$ cat src/rtl/cp0_pkg.sv
// cp0_pkg: shared definitions for the coprocessor-0 slice.
//   - CP0 register numbers (SR, Cause, EPC, PRId)
//   - ExcCode values
//   - SR / Cause field positions
//   - exception handler entry address
//   - small packing helpers used by the read mux and the EPC update
package cp0_pkg;

  // CP0 register numbers (rd field of mfc0/mtc0)
  localparam logic [4:0] REG_SR    = 5'd12;
  localparam logic [4:0] REG_CAUSE = 5'd13;
  localparam logic [4:0] REG_EPC   = 5'd14;
  localparam logic [4:0] REG_PRID  = 5'd15;

  // Exception codes
  typedef enum logic [4:0] {
    EXC_INT     = 5'd0,
    EXC_ADEL    = 5'd4,
    EXC_ADES    = 5'd5,
    EXC_SYSCALL = 5'd8,
    EXC_RI      = 5'd10,
    EXC_OV      = 5'd12
  } exc_code_e;

  // SR field positions
  localparam int SR_IM_LSB = 10;
  localparam int SR_IM_MSB = 15;
  localparam int SR_EXL    = 1;
  localparam int SR_IE     = 0;

  // Cause field positions
  localparam int CAUSE_BD      = 31;
  localparam int CAUSE_IP_LSB  = 10;
  localparam int CAUSE_IP_MSB  = 15;
  localparam int CAUSE_EXC_LSB = 2;
  localparam int CAUSE_EXC_MSB = 6;

  // Fetch redirect target when req is taken
  localparam logic [31:0] HANDLER_ENTRY = 32'h0000_4180;

  // Build the architectural SR word; unimplemented bits read as zero.
  function automatic logic [31:0] sr_pack(input logic [5:0] im,
                                          input logic       exl,
                                          input logic       ie);
    sr_pack = {16'h0000, im, 8'h00, exl, ie};
  endfunction

  // Build the architectural Cause word.
  function automatic logic [31:0] cause_pack(input logic       bd,
                                             input logic [5:0] ip,
                                             input logic [4:0] exc);
    cause_pack = {bd, 15'h0000, ip, 3'b000, exc, 2'b00};
  endfunction

  // Victim PC for EPC: back up to the branch when the faulting
  // instruction sits in a delay slot, then force word alignment.
  function automatic logic [31:0] epc_victim(input logic [31:0] pc,
                                             input logic        bd);
    logic [31:0] t;
    if (bd) begin
      t = pc - 32'd4;
    end else begin
      t = pc;
    end
    epc_victim = {t[31:2], 2'b00};
  endfunction

endpackage

$ cat src/rtl/cp0_if.sv
// cp0_if: M-stage <-> CP0 bundle.
//   master (pipeline side) drives the mtc0 / exception / interrupt inputs
//   and receives read_data, epc_out and req.
//   slave (cp0) is the mirror image.
interface cp0_if;
  logic        write_enable;  // mtc0 in M stage
  logic [4:0]  addr;          // CP0 register number
  logic [31:0] write_data;    // mtc0 data
  logic [31:0] pc;            // victim PC
  logic        bd;            // instruction is in a delay slot
  logic [4:0]  exc_code;      // 0 = no exception
  logic [5:0]  hw_int;        // external interrupt lines
  logic        exl_clear;     // eret in M stage
  logic [31:0] read_data;     // mfc0 value
  logic [31:0] epc_out;       // eret target
  logic        req;           // take exception/interrupt this cycle

  modport master (
    output write_enable, addr, write_data, pc, bd, exc_code, hw_int, exl_clear,
    input  read_data, epc_out, req
  );

  modport slave (
    input  write_enable, addr, write_data, pc, bd, exc_code, hw_int, exl_clear,
    output read_data, epc_out, req
  );
endinterface

$ cat src/rtl/cp0.sv
// cp0: coprocessor 0 for the M stage.
//   Holds SR, Cause, EPC and PRId, serves mfc0/mtc0 and raises req for
//   exceptions and external interrupts.
// Ports:
//   clk    clock
//   reset  synchronous, active-high; clears every register
//   bus    cp0_if.slave (mtc0/mfc0, exception inputs, req, epc_out)
// Parameter:
//   PRID   constant returned for register 15
module cp0
  import cp0_pkg::*;
#(
  parameter logic [31:0] PRID = 32'h0000_2024
) (
  input logic  clk,
  input logic  reset,
  cp0_if.slave bus
);

  // SR fields
  logic [5:0]  r_im;
  logic        r_exl;
  logic        r_ie;
  // Cause fields
  logic        r_bd;
  logic [4:0]  r_exc_code;
  logic [5:0]  r_ip;
  // EPC
  logic [31:0] r_epc;

  logic        w_int_req;
  logic        w_exc_req;
  logic        w_req;
  logic        w_wr_sr;
  logic        w_wr_epc;

  // Take decision: live hw_int lines, interrupt ahead of exception,
  // everything masked while EXL is set or reset is asserted.
  always_comb begin
    w_int_req = (|(bus.hw_int & r_im)) & r_ie & ~r_exl;
    w_exc_req = (bus.exc_code != 5'd0) & ~r_exl;
    w_req     = (w_int_req | w_exc_req) & ~reset;
    w_wr_sr   = bus.write_enable & (bus.addr == REG_SR);
    w_wr_epc  = bus.write_enable & (bus.addr == REG_EPC);
  end

  // Register update: reset, then taken req (mtc0 dropped), then mtc0/eret.
  always_ff @(posedge clk) begin
    if (reset) begin
      r_im       <= 6'd0;
      r_exl      <= 1'b0;
      r_ie       <= 1'b0;
      r_bd       <= 1'b0;
      r_exc_code <= 5'd0;
      r_ip       <= 6'd0;
      r_epc      <= 32'd0;
    end else begin
      r_ip <= bus.hw_int;
      if (w_req) begin
        r_exl      <= 1'b1;
        r_exc_code <= w_int_req ? EXC_INT : bus.exc_code;
        r_bd       <= bus.bd;
        r_epc      <= epc_victim(bus.pc, bus.bd);
      end else begin
        if (w_wr_sr) begin
          r_im <= bus.write_data[SR_IM_MSB:SR_IM_LSB];
          r_ie <= bus.write_data[SR_IE];
        end
        // eret overrides a same-cycle SR write of EXL
        if (bus.exl_clear) begin
          r_exl <= 1'b0;
        end else if (w_wr_sr) begin
          r_exl <= bus.write_data[SR_EXL];
        end
        if (w_wr_epc) begin
          r_epc <= bus.write_data;
        end
      end
    end
  end

  // mfc0 read mux from current state; a same-cycle mtc0 is not bypassed.
  always_comb begin
    bus.read_data = 32'd0;
    case (bus.addr)
      REG_SR:    bus.read_data = sr_pack(r_im, r_exl, r_ie);
      REG_CAUSE: bus.read_data = cause_pack(r_bd, r_ip, r_exc_code);
      REG_EPC:   bus.read_data = r_epc;
      REG_PRID:  bus.read_data = PRID;
      default:   bus.read_data = 32'd0;
    endcase
  end

  // Outputs to the pipeline.
  always_comb begin
    bus.epc_out = r_epc;
    bus.req     = w_req;
  end

endmodule

$ cat src/flat_wrapper.sv
// flat-port wrapper written by rule: the top's interface ports become plain ports
module cp0_flat import cp0_pkg::*;
#(
  parameter logic [31:0] PRID = 32'h0000_2024
)
  (clk, reset, bus_write_enable, bus_addr, bus_write_data, bus_pc, bus_bd, bus_exc_code, bus_hw_int, bus_exl_clear, bus_read_data, bus_epc_out, bus_req);
  cp0_if bus_i ();
  input logic clk;
  input logic reset;
  input wire logic [$bits(bus_i.write_enable)-1:0] bus_write_enable;
  input wire logic [$bits(bus_i.addr)-1:0] bus_addr;
  input wire logic [$bits(bus_i.write_data)-1:0] bus_write_data;
  input wire logic [$bits(bus_i.pc)-1:0] bus_pc;
  input wire logic [$bits(bus_i.bd)-1:0] bus_bd;
  input wire logic [$bits(bus_i.exc_code)-1:0] bus_exc_code;
  input wire logic [$bits(bus_i.hw_int)-1:0] bus_hw_int;
  input wire logic [$bits(bus_i.exl_clear)-1:0] bus_exl_clear;
  output wire logic [$bits(bus_i.read_data)-1:0] bus_read_data;
  output wire logic [$bits(bus_i.epc_out)-1:0] bus_epc_out;
  output wire logic [$bits(bus_i.req)-1:0] bus_req;
  assign bus_i.write_enable = bus_write_enable;
  assign bus_i.addr = bus_addr;
  assign bus_i.write_data = bus_write_data;
  assign bus_i.pc = bus_pc;
  assign bus_i.bd = bus_bd;
  assign bus_i.exc_code = bus_exc_code;
  assign bus_i.hw_int = bus_hw_int;
  assign bus_i.exl_clear = bus_exl_clear;
  assign bus_read_data = bus_i.read_data;
  assign bus_epc_out = bus_i.epc_out;
  assign bus_req = bus_i.req;
  cp0 #(.PRID(PRID)) u_core (.clk(clk), .reset(reset), .bus(bus_i));
endmodule
$ cat config.mk
export PLATFORM = ihp-sg13g2
export DESIGN_NAME = cp0_flat
export DESIGN_NICKNAME = d
export VERILOG_FILES = /design/src/rtl/cp0_pkg.sv /design/src/rtl/cp0_if.sv /design/src/rtl/cp0.sv /design/src/flat_wrapper.sv
export SDC_FILE = /design/constraint.sdc
export NUM_CORES = 1
export LEC_CHECK = 0
export ABC_AREA = 1
export BUFFER_PORTS_ARGS = -buffer_cell sg13g2_buf_2
export CAP_MARGIN = 30
export CORE_MARGIN = 18
export CORE_UTILIZATION = 55
export CTS_CLUSTER_SIZE = 8
export DETAILED_ROUTE_END_ITERATION = 10
export PLACE_DENSITY = 0.95
export SLEW_MARGIN = 25
export SYNTH_ARGS = -nofsm -noshare
export SYNTH_HDL_FRONTEND = slang
export SYNTH_SLANG_ARGS = --single-unit
$ cat constraint.sdc
create_clock -name clk -period 2.3 [get_ports clk]
set_input_delay 0.46 -clock clk [delete_from_list [all_inputs] [get_ports clk]]
set_output_delay 0.46 -clock clk [all_outputs]
set_load 0.1 [all_outputs]
==> flow_summary.json <==
{
  "status": "complete, no violations",
  "grt_pass1_wl_um": 25400,
  "skew_ns": 0.006660,
  "synth_area_per_cell_um2": 12.78,
  "intPower_mw": 1.590,
  "syn_to_final_growth_pct": 32.34,
  "fp.dieW_um": 141.0,
  "synth_top_area_share": 0.4205,
  "swShare": 0.2668,
  "crit_slowest_cell": "inv_1",
  "dp_hpwl_um": 14210,
  "dr.pass1.iters": 4,
  "timing.rr.start": "u_core.r_im[3]",
  "crit_path_end_kind": "output port",
  "crit_start": "bus_hw_int[3]",
  "grt-ovfl-total": 0,
  "slew_violations": 0,
  "powerDensity_nw_per_um2": 270.6,
  "fin_cells": 696,
  "grt_max_degree": 9,
  "period_share": 0.8575,
  "core_um2": 10680,
  "setup_viol": 0,
  "cts.clk_slew.worst_paths_ns": 0.05,
  "worst_pin_slew_ns": 0.3218,
  "cpPeakStageDelay_ns": 0.21,
  "drtIter0Drc": 300,
  "vias_per_cell": 5.631,
  "start_kind": "input pin",
  "min_path_type": "register to register",
  "numPortBuffers": 147,
  "yosys_warnings": 1,
  "cts_sinks": 52,
  "cp-endpoint": "bus_req",
  "final_util": 0.7508,
  "wl_per_cell_um": 23.88,
  "n_antenna_cell": 0,
  "synth_top_area_cell": "dfrbpq_1",
  "antenna_found_initial": 0,
  "route.detailed.drc": 0,
  "ios": 150,
  "yosys-top-cells-count": "nand2_1 (81), inv_1 (57), o21ai_1 (54)",
  "pwr-share-seq": 0.613,
  "fp.dieH_um": 141.0,
  "row_count": 27,
  "r2r_cells": 13,
  "synth_cell_types": 25,
  "gp_congestion": 0.5810,
  "root_buffer": "buf_4",
  "drv_fanout": 0,
  "combPwrFrac": 0.227,
  "synth_area_leaders": "dfrbpq_1 (42%), nand2_1 (9.7%), o21ai_1 (8.1%), a21oi_1 (6.0%), nand3_1 (6.0%)",
  "antenna_left": 0,
  "cts_resized": 0,
  "h-tree-depth": 3,
  "path_cells": "buf_2 > inv_1 > o21ai_1 > nor2_1 > o21ai_1 > nand3_1 > nand2_1 > nand2_1 > inv_1 > buf_16",
  "cts_hold_buf": 0,
  "track_usage": 0.1143,
  "final_hold_viol_count": 0,
  "grt_pass1_vias": 3919,
  "maxCapViolCount": 0,
  "tns_ns": 0,
  "postCtsSetupBuffers": 0,
  "drive_above_1_share": 0.2471,
  "cts_tree": "done",
  "dp.cells": 683,
  "synth-main-ff-cell": "dfrbpq_1",
  "whs_ns": 0.3044,
  "yosysMostFrequentCell": "nand2_1",
  "required_ns": 1.84,
  "clock_power_share": 0.160,
  "vias": 3919,
  "die_area_um2": 19870,
  "ys_seq_elements": 52,
  "yosysSeqAreaShare": 0.4205,
  "timing.final.crit_period_ns": 1.972,
  "worstReg2RegEnd": "u_core.bus.epc_out[19]",
  "clockBufferDepth": 2,
  "rsz0062_at_grt": "no",
  "max_slew_margin": 0.8716,
  "well_tap_count": 0,
  "clock_latency_ns": 0.23,
  "p_leak_nw": 203.6,
  "critPathKind": "input pin to output port",
  "r2r_slack_ns": 0.40,
  "cp.arrival_ns": 1.51,
  "worstPathMaxFanout": 6,
  "nNetsFinal": 779,
  "finalWirelength_um": 16620,
  "netlist_area_um2": 6058,
  "vdd_drop_max_v": 0.008512,
  "floorplan.initialDensity": 0.5673,
  "postSynthCellCount": 474,
  "power.switching_mw": 0.5788,
  "num-fill-cells": 541,
  "maxClockFrequency_mhz": 507.0,
  "cts_buffers": 9
}
-- how the worst min path moves through the flow --
stage / startpoint / end / slack (ns) / cells after the start
finish: u_core.r_exc_code[0] / u_core.r_exc_code[0] / 0.30 / 2
global route: u_core.r_exc_code[3] / u_core.r_exc_code[3] / 0.32 / 2
CTS: u_core.r_exc_code[3] / u_core.r_exc_code[3] / 0.31 / 2
detailed placement: u_core.r_exc_code[3] / u_core.r_exc_code[3] / 0.29 / 2
global placement: u_core.r_im[2] / u_core.r_im[2] / 0.29 / 2
floorplan: u_core.r_im[1] / u_core.r_im[1] / 0.28 / 2
-- stage by stage --
step	power, mW	setup slack (ns)	instance area (µm²)
final	2.169	0.3276	8018
after CTS	2.174	0.3464	8018
after global placement	1.817	0.2750	7865
after floorplan	1.675	0.1817	6428
after detailed placement	1.833	0.1325	7865
after global routing	2.248	0.2163	8018
-- critical path: cells and delay by family --
family / cells / cell delay [ns]
AOI/OAI and AO/OA: 2 / 0.14
buffers and inverters: 4 / 0.44
and+or+nand+nor: 4 / 0.47
-- layout by cell type, fill, tap and decap left out, drive strengths merged --
cell	instances
a21o	5
a21oi	41
a221oi	6
a22oi	5
and3	1
buf	189
dfrbpq	52
inv	62
nand2	86
nand2b	11
nand3	40
nand3b	1
nand4	4
nor2	42
nor2b	31
nor3	7
nor4	4
o21ai	54
tiehi	52
xnor2	3
-- routing by layer --
| layer | track usage | routed length, µm |
|---|---|---|
| Metal2 | 0.2981 | 8491 |
| Metal3 | 0.1679 | 6898 |
| Metal4 | 0.008013 | 1224 |
| Metal5 | 0 | 4 |
-- state kept, by name, summed over array words and instances, names as in the netlist --
signal,flops
u_core.bus.epc_out,32
u_core.r_bd,1
u_core.r_exc_code,5
u_core.r_exl,1
u_core.r_ie,1
u_core.r_im,6
u_core.r_ip,6
-- cells by family (layout without fill, tap and decap cells) --
family | count (synthesis) | after routing | share of synthesized area
flops | 52 | 52 | 0.4205
xor+xnor | 3 | 3 | 0.007188
other cells | 1 | 52 | 0.001198
simple gates | 227 | 227 | 0.3130
buf+inv | 80 | 251 | 0.08116
compound gates | 111 | 111 | 0.1770
-- power by group through the flow --
stage	sequential, mW	combinational (mW)	clock [mW]
after floorplan	1.50	0.175	0
after global placement	1.34	0.474	0
after detailed placement	1.35	0.487	0
after CTS	1.33	0.488	0.357
after global routing	1.33	0.524	0.391
final	1.33	0.492	0.348
-- final cells by class --
cell class,instances,area (µm²),share of cell area
sequential,52,2547,0.3177
inverter,58,317.5,0.03960
clock inverter,4,21.77,0.002716
multi-input combinational,341,3012,0.3757
clock buffer,9,130.6,0.01629
timing repair buffer,180,1611,0.2010
tie,52,377.4,0.04707
Power figures use the tool's default switching activity.
